[config.mk]
export PLATFORM = asap7
export DESIGN_NAME = mem_arbiter
export DESIGN_NICKNAME = d
export VERILOG_FILES = /design/src/rtl/mem_arbiter.sv
export SDC_FILE = /design/constraint.sdc
export NUM_CORES = 1
export LEC_CHECK = 0
export ABC_AREA = 1
export BUFFER_PORTS_ARGS = -buffer_cell BUFx2_ASAP7_75t_R
export CAP_MARGIN = 20
export CORE_UTILIZATION = 53
export CORNER = BC
export DETAILED_ROUTE_END_ITERATION = 16
export GPL_TIMING_DRIVEN = 1
export PLACE_DENSITY_LB_ADDON = 0.25
export SLEW_MARGIN = 30
export SYNTH_ARGS = -nofsm -noshare
export SYNTH_HDL_FRONTEND = slang
export SYNTH_SLANG_ARGS = --single-unit
[constraint.sdc]
# times in ps, capacitances in fF
create_clock -name clk -period 685 [get_ports clk]
set_clock_uncertainty 10 [all_clocks]
set_input_delay 34.25 -clock clk [delete_from_list [all_inputs] [get_ports clk]]
set_output_delay 34.25 -clock clk [all_outputs]
set_load 5 [all_outputs]
[src/rtl/mem_arbiter.sv]
// Round-robin arbiter sharing one memory port between NUM_REQ requesters.
// One transaction at a time, with a watchdog that aborts hung accesses.
module mem_arbiter #(
  parameter int unsigned NUM_REQ    = 4,
  parameter int unsigned ADDR_WIDTH = 32,
  parameter int unsigned DATA_WIDTH = 32,
  parameter int unsigned TIMEOUT    = 64
) (
  input  logic                           clk,
  input  logic                           rst,
  input  logic [NUM_REQ*ADDR_WIDTH-1:0]  req_addr,
  input  logic [NUM_REQ-1:0]             req_rd,
  input  logic [NUM_REQ-1:0]             req_wr,
  input  logic [NUM_REQ*DATA_WIDTH-1:0]  req_wdata,
  output logic [NUM_REQ*DATA_WIDTH-1:0]  req_rdata,
  output logic [NUM_REQ-1:0]             req_ready,
  output logic [NUM_REQ-1:0]             req_err,
  output logic [ADDR_WIDTH-1:0]          mem_addr,
  output logic                           mem_rd,
  output logic                           mem_wr,
  output logic [DATA_WIDTH-1:0]          mem_wdata,
  input  logic [DATA_WIDTH-1:0]          mem_rdata,
  input  logic                           mem_ready,
  output logic [NUM_REQ-1:0]             grant,
  output logic                           busy
);

  localparam int unsigned IdxW = $clog2(NUM_REQ);
  localparam int unsigned CntW = (TIMEOUT > 0) ? $clog2(TIMEOUT + 1) : 1;

  typedef enum logic [1:0] {StIdle, StBusy, StResp} state_e;

  state_e                        state_q, state_d;
  logic [IdxW-1:0]               last_q, last_d;
  logic [IdxW-1:0]               gidx_q, gidx_d;
  logic [CntW-1:0]               cnt_q, cnt_d;
  logic [ADDR_WIDTH-1:0]         mem_addr_q, mem_addr_d;
  logic [DATA_WIDTH-1:0]         mem_wdata_q, mem_wdata_d;
  logic                          mem_rd_q, mem_rd_d;
  logic                          mem_wr_q, mem_wr_d;
  logic [NUM_REQ-1:0]            grant_q, grant_d;
  logic [NUM_REQ-1:0]            ready_q, ready_d;
  logic [NUM_REQ-1:0]            err_q, err_d;
  logic [NUM_REQ*DATA_WIDTH-1:0] rdata_q, rdata_d;

  logic            win_valid;
  logic [IdxW-1:0] win_idx;

  // Scan starting just after the previous owner so every requester gets a turn.
  always_comb begin : p_pick
    logic [IdxW-1:0] cand;
    win_valid = 1'b0;
    win_idx   = '0;
    cand      = '0;
    for (int unsigned k = 1; k <= NUM_REQ; k++) begin
      cand = IdxW'((32'(last_q) + k) % NUM_REQ);
      if (!win_valid && (req_rd[cand] || req_wr[cand])) begin
        win_valid = 1'b1;
        win_idx   = cand;
      end
    end
  end

  always_comb begin
    state_d     = state_q;
    last_d      = last_q;
    gidx_d      = gidx_q;
    cnt_d       = cnt_q;
    mem_addr_d  = mem_addr_q;
    mem_wdata_d = mem_wdata_q;
    mem_rd_d    = mem_rd_q;
    mem_wr_d    = mem_wr_q;
    grant_d     = grant_q;
    ready_d     = '0;
    err_d       = '0;
    rdata_d     = rdata_q;
    case (state_q)
      StIdle: begin
        if (win_valid) begin
          mem_addr_d       = req_addr[win_idx*ADDR_WIDTH +: ADDR_WIDTH];
          mem_wdata_d      = req_wdata[win_idx*DATA_WIDTH +: DATA_WIDTH];
          mem_wr_d         = req_wr[win_idx];
          mem_rd_d         = ~req_wr[win_idx];
          grant_d          = '0;
          grant_d[win_idx] = 1'b1;
          gidx_d           = win_idx;
          cnt_d            = '0;
          state_d          = StBusy;
        end
      end
      StBusy: begin
        if (mem_ready) begin
          if (mem_rd_q) begin
            rdata_d[gidx_q*DATA_WIDTH +: DATA_WIDTH] = mem_rdata;
          end
          ready_d[gidx_q] = 1'b1;
          mem_rd_d        = 1'b0;
          mem_wr_d        = 1'b0;
          last_d          = gidx_q;
          state_d         = StResp;
        end else if ((TIMEOUT != 0) && (cnt_q == CntW'(TIMEOUT - 1))) begin
          rdata_d[gidx_q*DATA_WIDTH +: DATA_WIDTH] = '0;
          ready_d[gidx_q] = 1'b1;
          err_d[gidx_q]   = 1'b1;
          mem_rd_d        = 1'b0;
          mem_wr_d        = 1'b0;
          last_d          = gidx_q;
          state_d         = StResp;
        end else if (cnt_q != {CntW{1'b1}}) begin
          cnt_d = cnt_q + 1'b1;
        end
      end
      StResp: begin
        grant_d = '0;
        state_d = StIdle;
      end
      default: state_d = StIdle;
    endcase
  end

  always_ff @(posedge clk or posedge rst) begin
    if (rst) begin
      state_q     <= StIdle;
      last_q      <= IdxW'(NUM_REQ - 1);
      gidx_q      <= '0;
      cnt_q       <= '0;
      mem_addr_q  <= '0;
      mem_wdata_q <= '0;
      mem_rd_q    <= 1'b0;
      mem_wr_q    <= 1'b0;
      grant_q     <= '0;
      ready_q     <= '0;
      err_q       <= '0;
      rdata_q     <= '0;
    end else begin
      state_q     <= state_d;
      last_q      <= last_d;
      gidx_q      <= gidx_d;
      cnt_q       <= cnt_d;
      mem_addr_q  <= mem_addr_d;
      mem_wdata_q <= mem_wdata_d;
      mem_rd_q    <= mem_rd_d;
      mem_wr_q    <= mem_wr_d;
      grant_q     <= grant_d;
      ready_q     <= ready_d;
      err_q       <= err_d;
      rdata_q     <= rdata_d;
    end
  end

  assign req_rdata = rdata_q;
  assign req_ready = ready_q;
  assign req_err   = err_q;
  assign mem_addr  = mem_addr_q;
  assign mem_wdata = mem_wdata_q;
  assign mem_rd    = mem_rd_q;
  assign mem_wr    = mem_wr_q;
  assign grant     = grant_q;
  assign busy      = (state_q != StIdle);

endmodule
==> results of run 1 <==
-- where the power goes --
part	switching, W	internal [W]	total, W
Sequential	0.000169	0.000816	0.000985
Clock	0.000177	0.000248	0.000425
Combinational	0.00193	0.00140	0.00333
Total	0.00228	0.00246	0.00474
-- stage by stage --
stage	util (%)	power (W)	hold WS [ps]
after detailed placement	65.29	0.003476	28.11
after global placement	65.20	0.003443	27.91
final	79.38	0.004738	4.948
after floorplan	-	0.003081	25.16
after CTS	76.49	0.004393	-13.68
after global routing	79.38	0.004852	0.2409
-- tightest hold or removal path: cells and delay by family --
kind,cells,cell delay [ps]
compound gates,1,6
buf+inv,3,34
simple gates,2,27
-- registers in the layout (all words and copies together), names as in the netlist, 4 cells and up --
name and cells:
req_ready 4, mem_wdata 32, grant 4, req_rdata 128, mem_addr 32, cnt_q 7, req_err 4
-- layout by cell type, fill, tap and decap left out, drive strengths merged, types with 2 or more instances in the layout --
master and n:
INV 299, NAND3 3, DFFASRHQN 219, NOR2 23, AO32 4, NAND2 337, OAI21 205, AOI21 164
AND3 24, OA21 11, AND2 112, BUF 1168, TIEHI 219, AO21 33, XOR2 2
-- cells by family after synthesis --
group | after synthesis
xor gates and xnor gates | 3
AOI/OAI and AO/OA | 418
and+or+nand+nor | 502
other | 1
DFF | 219
buffers and inverters | 385
-- layer usage --
metal,wire [um],vias to the layer above,global-route usage [%],part of all wire [%]
M1,-,7017,-,-
M2,1826,10120,31.80,27
M3,3287,2096,31.86,49
M4,1127,416,6.805,17
M5,427,6,5.355,6.4
M6,1,2,0,0.015
M7,4,-,0,0.060
-- worst max-delay path by stage --
stage                          endpoint  cells after the start
after floorplan               last_q[0]                      1
after global placement     mem_addr[10]                     12
after detailed placement   mem_wdata[8]                     12
after CTS                  mem_wdata[5]                     16
after global routing      mem_wdata[17]                     16
final                     mem_wdata[17]                     16
-- cell type report --
type	count	area share (%)
multi-input cells	923	31.64
repair buffers	1125	28.58
flip-flops and latches	219	28.30
inverters	297	4.468
tie cells	219	3.265
clock buffers	43	2.271
well taps	142	1.411
clock inverters	2	0.05964
-- repair_timing --
item                                    CTS  global route
hold buffers                            474           126
gates resized for setup                   0             0
endpoints found under the setup margin    0             0
setup buffers                             0             0
hold endpoints to repair                225            37
==> reports/qor.yml, run 1 <==
setup_path:
  cp_cell_sequence: "INVx3 -> OAI21x1 -> NAND2x1 -> NOR2x2 -> AOI21x1 -> OAI21x1 -> NAND2x2 -> BUFx6f -> NAND2x1 -> NAND2x1 -> BUFx2 -> AOI21x1 -> BUFx2 -> NAND2x1 -> BUFx2 -> BUFx2"
  critPathRequiredTime_ps: 735
  path_buf_inv: 6
  r2r_cells: 16
  critPathKind: "reg2reg"
  r2r_start: "last_q[0]"
  critPathMaxStageDelay_ps: 91
  arrival_ps: 599
  critPathTopFamily: "simple AND/OR/NAND/NOR gates"
  r2r_end: "mem_wdata[17]"
  rrSetupSlack_ps: 137
  crit_start: "last_q[0]"
  slowest_stage: "NAND2x2"
  critPathLaunchType: "register"
  end_kind: "register"
  cp_max_fo: 40
synth:
  ys_async_sr_fraction_pct: 100.0
  ys_seq_area_share_pct: 42.00
  synth_top_area_share_pct: 42.00
  synth_xor_area_share_pct: 0.2508
  yosys_warnings: 1
  synth_area_per_cell_um2: 0.1294
  syn-cell-area_um2: 197.7
  yosys-top-cells-count: "NAND2x1, INVx1, DFFASRHQNx1"
  synth-compound-area-share_pct: 24.11
  ys_types: 28
  synth_most_common_cell: "NAND2x1"
  synth_adder_area_share_pct: 0
  yosys-top-cells-area: "DFFASRHQNx1, NAND2x1, OAI21x1"
  ys_ff_latch: 219
  synthSimpleGateAreaFrac_pct: 22.60
  synth_comb_area_leader: "compound AO/OA/AOI/OAI gates"
  synth_cells: 1528
  synth_top_area_cell: "DFFASRHQNx1"
  synth-main-ff-cell: "DFFASRHQNx1"
sta:
  worst_slew_pin_slew_ps: 227.1
  final-hold-violation-count: 0
  rsz0062_at_grt: "no"
  slew_violations: 0
  setup_tns_ps: 0
  fin_crit_ps: 548.2
  setup_viol: 0
  period_share_pct: 80.03
  max_slew_margin_pct: 29.03
  max_freq_ghz: 1.824
  fin_ws_ps: 136.8
placement:
  placed_cells: 2320
  placed_area_um2: 241.3
  dpl.hpwl_um: 3834
  port_buffers: 505
  dp_slack_ps: 224.9
  gp_congestion: 0.6110
cts:
  clockBufferDepth: 3
  clk_latency_ps: 75
  cts_tree: "done"
  clockRootBuffer: "BUFx4"
  numCtsBuffers: 26
  htreeDepth: 1
  cts.sinks: 219
  clk_pin_slew_ps: 13
final_layout:
  nets: 3110
  register_area_um2: 83.02
  drive_gt1_share_pct: 46.32
  syn_to_final_growth_pct: 48.41
  multi_input_area_um2: 92.83
  final_area_um2: 293.4
  n_antenna_cell: 0
  nFillCells: 1417
  final_cells: 2970
power_and_ir_drop:
  peakVddDrop_mv: 6.315
  power.density_nw_per_um2: 16150
  leakage_nw: 153.9
die:
  die_w_um: 21.31
  fp.dieH_um: 21.31
  fp.coreArea_um2: 369.6
  rows: 71
  io_pins: 506
  die_area_um2: 454.2
  initial_utilization_pct: 53.49
grt:
  grt_pass1_wl_um: 9156
  grt_max_degree: 95
  grt_overflow: 0
  grt.total_usage_pct: 15.43
  grt_pass1_vias: 17989
route:
  first_pass_iters: 4
  drcViolationCount: 0
  wire_per_inst_um: 2.247
  dr_total_vias: 19657
  vias_per_cell: 6.619
  dr.first_iter.drc_count: 398
  routed_wl_um: 6673
  ant_nets: 0
min_path:
  min-delay-path-class: "in2reg"
  min_to: "req_rdata[97]"
  hold_path_depth: 6
  min_from: "mem_rdata[1]"
status:
  status: "finished, final reports clean"
flow_run:
  drv_cap: 0
No activity file was read; power rests on OpenSTA's default activity.
==> run 2, diff against run 1 <==
--- a/config.mk
+++ b/config.mk
@@ -5,10 +5,10 @@
 export SDC_FILE = /design/constraint.sdc
 export NUM_CORES = 1
 export LEC_CHECK = 0
-export ABC_AREA = 1
+export ABC_AREA = 0
 export BUFFER_PORTS_ARGS = -buffer_cell BUFx2_ASAP7_75t_R
 export CAP_MARGIN = 20
-export CORE_UTILIZATION = 53
+export CORE_UTILIZATION = 46
 export CORNER = BC
 export DETAILED_ROUTE_END_ITERATION = 16
 export GPL_TIMING_DRIVEN = 1
==> constraint.sdc (replaced) <==
# times in ps, capacitances in fF
create_clock -name clk -period 460 [get_ports clk]
set_clock_uncertainty 10 [all_clocks]
set_input_delay 23 -clock clk [delete_from_list [all_inputs] [get_ports clk]]
set_output_delay 23 -clock clk [all_outputs]
set_load 5 [all_outputs]
==> run 2 against run 1 <==
  * Via count shrank 5.0%
  * Register-to-register slack worse by 63 ps
  * Sequential share of layout area increased by 2.6 points
  * Routed wire length decreased by 6.2%
  * Final cell count shrank 7.8%
  * Critical endpoint is now mem_wdata[19]
  * Largest power group unchanged
==> reports/qor.yml, run 2 <==
grt:
  grt_overflow: 0  # unchanged
  grt.total_usage_pct: 14.36  # was 15.43%
  grt_pass1_vias: 16163  # was 17989
  grtUsagem3_pct: 29.09  # was 31.86%
  busiest_layer: "M2"  # was M3
  use_m4_pct: 7.116  # was 6.805%
  grt_max_degree: 84  # was 95
  m2_usage_pct: 30.26  # was 31.80%
  grt_pass1_wl_um: 8454  # was 9156 um
setup_path:
  critPathMaxStageDelay_ps: 61  # was 91 ps
  critPathLaunchType: "register"  # unchanged
  crit_top_cell: "BUFx2"
  arrival_ps: 433  # was 599 ps
  slowest_stage: "DFFASRHQNx1"  # was NAND2x2
  cp_cell_sequence: "INVx1 -> OR3x1 -> OA21x2 -> BUFx6f -> AND3x1 -> AO21x1 -> BUFx2 -> AO221x1 -> BUFx2 -> BUFx2"  # was INVx3 -> OAI21x1 -> NAND2x1 -> NOR2x2 -> AOI21x1 -> OAI21x1 -> NAND2x2 -> BUFx6f -> NAND2x1 -> NAND2x1 -> BUFx2 -> AOI21x1 -> BUFx2 -> NAND2x1 -> BUFx2 -> BUFx2
  critPathKind: "reg2reg"  # unchanged
  end_kind: "register"  # unchanged
  critPathRequiredTime_ps: 507  # was 735 ps
  cp_max_fo: 81  # was 40
cts:
  htreeDepth: 1  # unchanged
  clockBufferDepth: 3  # unchanged
  numCtsBuffers: 25  # was 26
  ctsResizeCount: 0  # unchanged
  cts_tree: "done"  # unchanged
  cts_setup_buffers: 0  # unchanged
  cts.sinks: 219  # unchanged
  clk_pin_slew_ps: 16  # was 13 ps
  clockRootBuffer: "BUFx4"  # unchanged
  clk_latency_ps: 72  # was 75 ps
route:
  dr_total_vias: 18665  # was 19657
  ant_nets: 0  # unchanged
  wire_per_inst_um: 2.285  # was 2.247 um
  vias_per_cell: 6.815  # was 6.619
  first_pass_iters: 5  # was 4
  drcViolationCount: 0  # unchanged
  dr.first_iter.drc_count: 568  # was 398
  routed_wl_um: 6258  # was 6673 um
sta:
  fin_crit_ps: 386.7  # was 548.2 ps
  period_share_pct: 84.07  # was 80.03%
  setup_tns_ps: 0  # unchanged
  final-hold-violation-count: 0  # unchanged
  worst_slew_pin_slew_ps: 214.3  # was 227.1 ps
  max_slew_margin_pct: 33.03  # was 29.03%
  setup_viol: 0  # unchanged
  slew_violations: 0  # unchanged
  max_freq_ghz: 2.586  # was 1.824 GHz
  rsz0062_at_grt: "no"  # unchanged
  fin_ws_ps: 73.29  # was 136.8 ps
synth:
  yosys-top-cells-count: "AO21x1, DFFASRHQNx1, INVx1"  # was NAND2x1, INVx1, DFFASRHQNx1
  synth_cells: 1292  # was 1528
  syn-cell-area_um2: 173.3  # was 197.7 um2
  yosys_warnings: 1  # unchanged
  synth_area_per_cell_um2: 0.1341  # was 0.1294 um2
  synth_most_common_cell: "AO21x1"  # was NAND2x1
  yosys-top-cells-area: "DFFASRHQNx1, AO21x1, AND3x1"  # was DFFASRHQNx1, NAND2x1, OAI21x1
  ys_seq_area_share_pct: 47.91  # was 42.00%
  synth_top_area_share_pct: 47.91  # was 42.00%
  ys_async_sr_fraction_pct: 100.0  # unchanged
  synth-main-ff-cell: "DFFASRHQNx1"  # unchanged
  ys_types: 28  # unchanged
  synth_top_area_cell: "DFFASRHQNx1"  # unchanged
  ys_ff_latch: 219  # unchanged
final_layout:
  syn_to_final_growth_pct: 54.93  # was 48.41%
  final_cells: 2739  # was 2970
  final_common_cell: "BUFx2"  # unchanged
  drive_gt1_share_pct: 51.06  # was 46.32%
  layout_common_cells: "BUFx2, AO21x1, DFFASRHQNx1, TIEHIx1, INVx1"  # was BUFx2, NAND2x1, INVx1
  n_antenna_cell: 0  # unchanged
  largest_reg_flops: 128  # unchanged
  nFillCells: 1557  # was 1417
  nets: 2883  # was 3110
placement:
  dp_slack_ps: 108.0  # was 224.9 ps
  gp_congestion: 0.5997  # was 0.6110
  port_buffers: 505  # unchanged
  dpl.hpwl_um: 3803  # was 3834 um
  placed_cells: 2075  # was 2320
flow_run:
  drv_cap: 0  # unchanged
die:
  die_w_um: 21.41  # was 21.31 um
  die_area_um2: 458.3  # was 454.2 um2
  rows: 71  # unchanged
  fp.coreArea_um2: 370.6  # was 369.6 um2
  fp.dieH_um: 21.41  # was 21.31 um
  io_pins: 506  # unchanged
  initial_utilization_pct: 46.76  # was 53.49%
status:
  status: "finished, final reports clean"  # unchanged
power_and_ir_drop:
  power.density_nw_per_um2: 19520  # was 16150 nW/um2
  peakVddDrop_mv: 6.190  # was 6.315 mV
  leakage_nw: 132.4  # was 153.9 nW
min_path:
  min-delay-path-class: "in2reg"  # unchanged
[run 2: cell types whose count changed after synthesis, sizes merged, moves of 56 or more]
cell   previous run  this run
OAI21           205         6
AO21             33       250
NOR2             23       106
AND3             24       172
NAND2           337        11
AO221             0        56
INV             297       217
AOI21           164         3
[run 2: cell families (layout without fill, tap and decap cells)]
logic type	after synthesis	count (layout)	share of synthesized area, %
and+or+nand+nor	388	388	19.65
AOI/OAI and AO/OA	366	366	21.71
buffers and inverters	318	1405	10.71
DFF	219	219	47.91
other	1	219	0.02524
[run 2: power breakdown]
part           leakage (nW)  internal (W)  total [W]  switching (W)
registers              24.4       0.00113    0.00133       0.000199
logic                   103       0.00161    0.00334        0.00172
clock network          5.07      0.000326   0.000576       0.000250
[run 2: what timing repair did]
action / CTS / global route
setup endpoints to repair: 0 / 0
hold buffers: 427 / 197
hold endpoints to repair: 288 / 61
[run 2: per-stage QoR]
stage / hold WS [ps] / area [um2] / power [W] / utilization [%]
after global placement: 36.14 / 217.0 / 0.003924 / 58.54
after detailed placement: 36.40 / 217.0 / 0.003941 / 58.54
after global routing: -1.017 / 268.5 / 0.005373 / 72.44
final: 0.5952 / 268.5 / 0.005240 / 72.44
after CTS: -19.46 / 254.1 / 0.004905 / 68.57
after floorplan: 30.10 / 182.8 / 0.003402 / -
[run 2: final cells by class]
class | instances | area, um2 | share of cell area [%]
Multi-Input combinational cell | 754 | 71.70 | 26.71
Tap cell | 142 | 4.141 | 1.542
Tie cell | 219 | 9.579 | 3.568
Clock buffer | 40 | 6.022 | 2.243
Inverter | 217 | 9.564 | 3.563
Sequential cell | 219 | 83.02 | 30.92
Timing Repair Buffer | 1148 | 84.43 | 31.45
[run 2: path summary, 6_finish.rpt]
check / depth (start not counted) / slack, ps / from / to
min in group asynchronous: 6 / 8 / rst / req_err[1]
hold reg to reg: 2 / 37 / grant[1] / grant[1]
setup reg to reg: 10 / 73 / last_q[1] / mem_wdata[19]
hold / removal: 6 / 0.6 / req_wdata[103] / mem_wdata[7]
max in group asynchronous: 7 / 324 / rst / mem_wdata[29]
setup / recovery: 10 / 73 / last_q[1] / mem_wdata[19]
[run 2: critical path: cells and delay by family (launching register included)]
kind | cells | cell delay [ps]
buf+inv | 5 | 101
compound gates | 3 | 91
flops | 1 | 61
simple gates | 2 | 49
[run 2: routing by layer]
metal / vias up / wire [um] / part of all wire, %
M1: 6653 / - / -
M2: 9414 / 1715 / 27
M3: 2229 / 2975 / 48
M4: 361 / 1218 / 19
M5: 8 / 342 / 5.5
M6: 0 / 7 / 0.11
M7: - / 0 / 0
==> run 3, diff against run 2 <==
==> constraint.sdc (replaced) <==
# times in ps, capacitances in fF
create_clock -name clk -period 340 [get_ports clk]
set_clock_uncertainty 10 [all_clocks]
set_input_delay 17 -clock clk [delete_from_list [all_inputs] [get_ports clk]]
set_output_delay 17 -clock clk [all_outputs]
set_load 5 [all_outputs]
==> run 3 against run 2 <==
  * Clock power is 51% higher
  * Sequential cell count stayed put
  * Sequential power rose by 35%
  * Hold slack better by 2.2 ps
  * Sequential share of layout area down 0.99 points
  * Clock-buffer cell count grew 2
  * Critical path depth is the same
  * Via count is 4.4% higher
  * Non-clock buffer count increased by 99
  * Critical endpoint unchanged
==> reports/qor.yml, run 3 (same netlist as run 2, synthesis figures left out) <==
final_layout:
  final_common_cell: "BUFx2"  # unchanged
  final_area_um2: 277.4  # was 268.5 um2
  nFillCells: 1558  # was 1557
  largest_reg_flops: 128  # unchanged
  syn_to_final_growth_pct: 60.08  # was 54.93%
  nets: 2982  # was 2883
  n_antenna_cell: 0  # unchanged
  layout_common_cells: "BUFx2, AO21x1, DFFASRHQNx1, TIEHIx1, INVx1"  # unchanged
  drive_gt1_share_pct: 52.89  # was 51.06%
min_path:
  min-delay-path-class: "in2reg"  # unchanged
  min_to: "mem_wdata[6]"  # was mem_wdata[7]
  min_from: "req_wdata[6]"  # was req_wdata[103]
  hold_path_depth: 6  # unchanged
power_and_ir_drop:
  leakage_nw: 139.2  # was 132.4 nW
  power.density_nw_per_um2: 26590  # was 19520 nW/um2
  peakVddDrop_mv: 8.812  # was 6.190 mV
route:
  routed_wl_um: 6619  # was 6258 um
  wl_m3_um: 3238  # was 2975 um
  routed-wl-m4_um: 1234  # was 1218 um
  dr_total_vias: 19482  # was 18665
  vias_per_cell: 6.860  # was 6.815
  first_pass_iters: 5  # unchanged
  wire_per_inst_um: 2.331  # was 2.285 um
  drcViolationCount: 0  # unchanged
  wl_m2_um: 1776  # was 1715 um
  ant_nets: 0  # unchanged
  dr.first_iter.drc_count: 583  # was 568
sta:
  max_slew_margin_pct: 33.32  # was 33.03%
  fin_ws_ps: 1.621  # was 73.29 ps
  setup_viol: 0  # unchanged
  holdWs_ps: 2.836  # was 0.5952 ps
  final-hold-violation-count: 0  # unchanged
  slew_violations: 0  # unchanged
  max_freq_ghz: 2.955  # was 2.586 GHz
  period_share_pct: 99.52  # was 84.07%
  worst_slew_pin_slew_ps: 213.4  # was 214.3 ps
  fin_crit_ps: 338.4  # was 386.7 ps
status:
  status: "finished, final reports clean"  # unchanged
die:
  initial_utilization_pct: 46.76  # unchanged
  io_pins: 506  # unchanged
  die_area_um2: 458.3  # unchanged
  fp.coreArea_um2: 370.6  # unchanged
  fp.dieH_um: 21.41  # unchanged
  rows: 71  # unchanged
  die_w_um: 21.41  # unchanged
setup_path:
  cp_max_fo: 83  # was 81
  r2r_start: "last_q[0]"  # was last_q[1]
  r2r_cells: 10  # unchanged
  critPathRequiredTime_ps: 387  # was 507 ps
  critPathLaunchType: "register"  # unchanged
  crit_start: "last_q[0]"  # was last_q[1]
  rrSetupSlack_ps: 2  # was 73 ps
  end_kind: "register"  # unchanged
  arrival_ps: 385  # was 433 ps
  critPathKind: "reg2reg"  # unchanged
  r2r_end: "mem_wdata[19]"  # unchanged
flow_run:
  drv_cap: 0  # unchanged
grt:
  busiest_layer: "M2"  # unchanged
  m2_usage_pct: 30.17  # was 30.26%
  grt.total_usage_pct: 14.54  # was 14.36%
  grt_overflow: 0  # unchanged
  grt_pass1_vias: 16270  # was 16163
  grt_max_degree: 84  # unchanged
  grt_pass1_wl_um: 8569  # was 8454 um
  grtUsagem3_pct: 29.70  # was 29.09%
  use_m4_pct: 7.473  # was 7.116%
cts:
  clockRootBuffer: "BUFx4"  # unchanged
  clockBufferDepth: 3  # unchanged
  numCtsBuffers: 25  # unchanged
  clk_pin_slew_ps: 14  # was 16 ps
  cts.sinks: 219  # unchanged
  clk_latency_ps: 73  # was 72 ps
  ctsResizeCount: 0  # unchanged
  htreeDepth: 1  # unchanged
  cts_tree: "done"  # unchanged
placement:
  dpl.hpwl_um: 3899  # was 3803 um
  placed_area_um2: 218.9  # was 217.0 um2
  dp_slack_ps: 50.75  # was 108.0 ps
  gp_congestion: 0.6005  # was 0.5997
  port_buffers: 505  # unchanged
[run 3: metrics by stage]
stage / power [W] / util [%] / TNS, ps / cells
after floorplan: 0.004603 / - / 0 / 1510
after global placement: 0.005348 / 59.08 / 0 / 2091
after detailed placement: 0.005380 / 59.08 / 0 / 2091
after CTS: 0.006793 / 69.38 / 0 / 2562
after global routing: 0.007555 / 74.85 / -4.424 / 2840
final: 0.007376 / 74.85 / 0 / 2840
[run 3: critical path, cell delays in order, from the launching register on]
cell,delay [ps]
DFFASRHQNx1,62
OAI21x1,21
NAND2x1,16
OA21x2,21
BUFx6f,18
AND3x1,34
AO21x1,13
BUFx2,13
AO221x1,21
BUFx2,14
BUFx2,12
[run 3: final cells by class]
cell class                 instances  area [um2]  area share [%]
tie                              219       9.579           3.453
inverter                         217       9.564           3.448
timing repair buffer            1247       92.47           33.34
tap                              142       4.141           1.493
clock buffer                      42       6.911           2.491
sequential                       219       83.02           29.93
multi-input combinational        754       71.70           25.85
[run 3: what timing repair did]
item / in CTS / in global routing
hold buffers: 429 / 278
endpoints found under the hold margin: 286 / 70
setup buffers: 0 / 0
setup endpoints to repair: 0 / 0
[run 3: worst max path at each step]
stage,endpoint,slack [ps],cells past startpoint
2_1_floorplan,last_q[0],26,1
3_3_place_gp,req_rdata[59],57,8
3_5_place_dp,req_rdata[51],51,8
4_1_cts,req_rdata[57],37,9
5_1_grt,mem_wdata[19],-4,9
6_report,mem_wdata[19],2,10
[run 3: where the power goes]
part           switching (W)  internal (W)  leakage [nW]
Combinational        0.00240       0.00230           109
Clock               0.000347      0.000521          6.00
Sequential          0.000276       0.00153          24.4
[run 3: layer usage]
metal / part of all wire (%) / up-vias
M6: 0.060 / 4
M5: 5.5 / 12
M4: 19 / 406
M2: 27 / 9795
M3: 49 / 2412
M7: 0.060 / -
M1: - / 6853
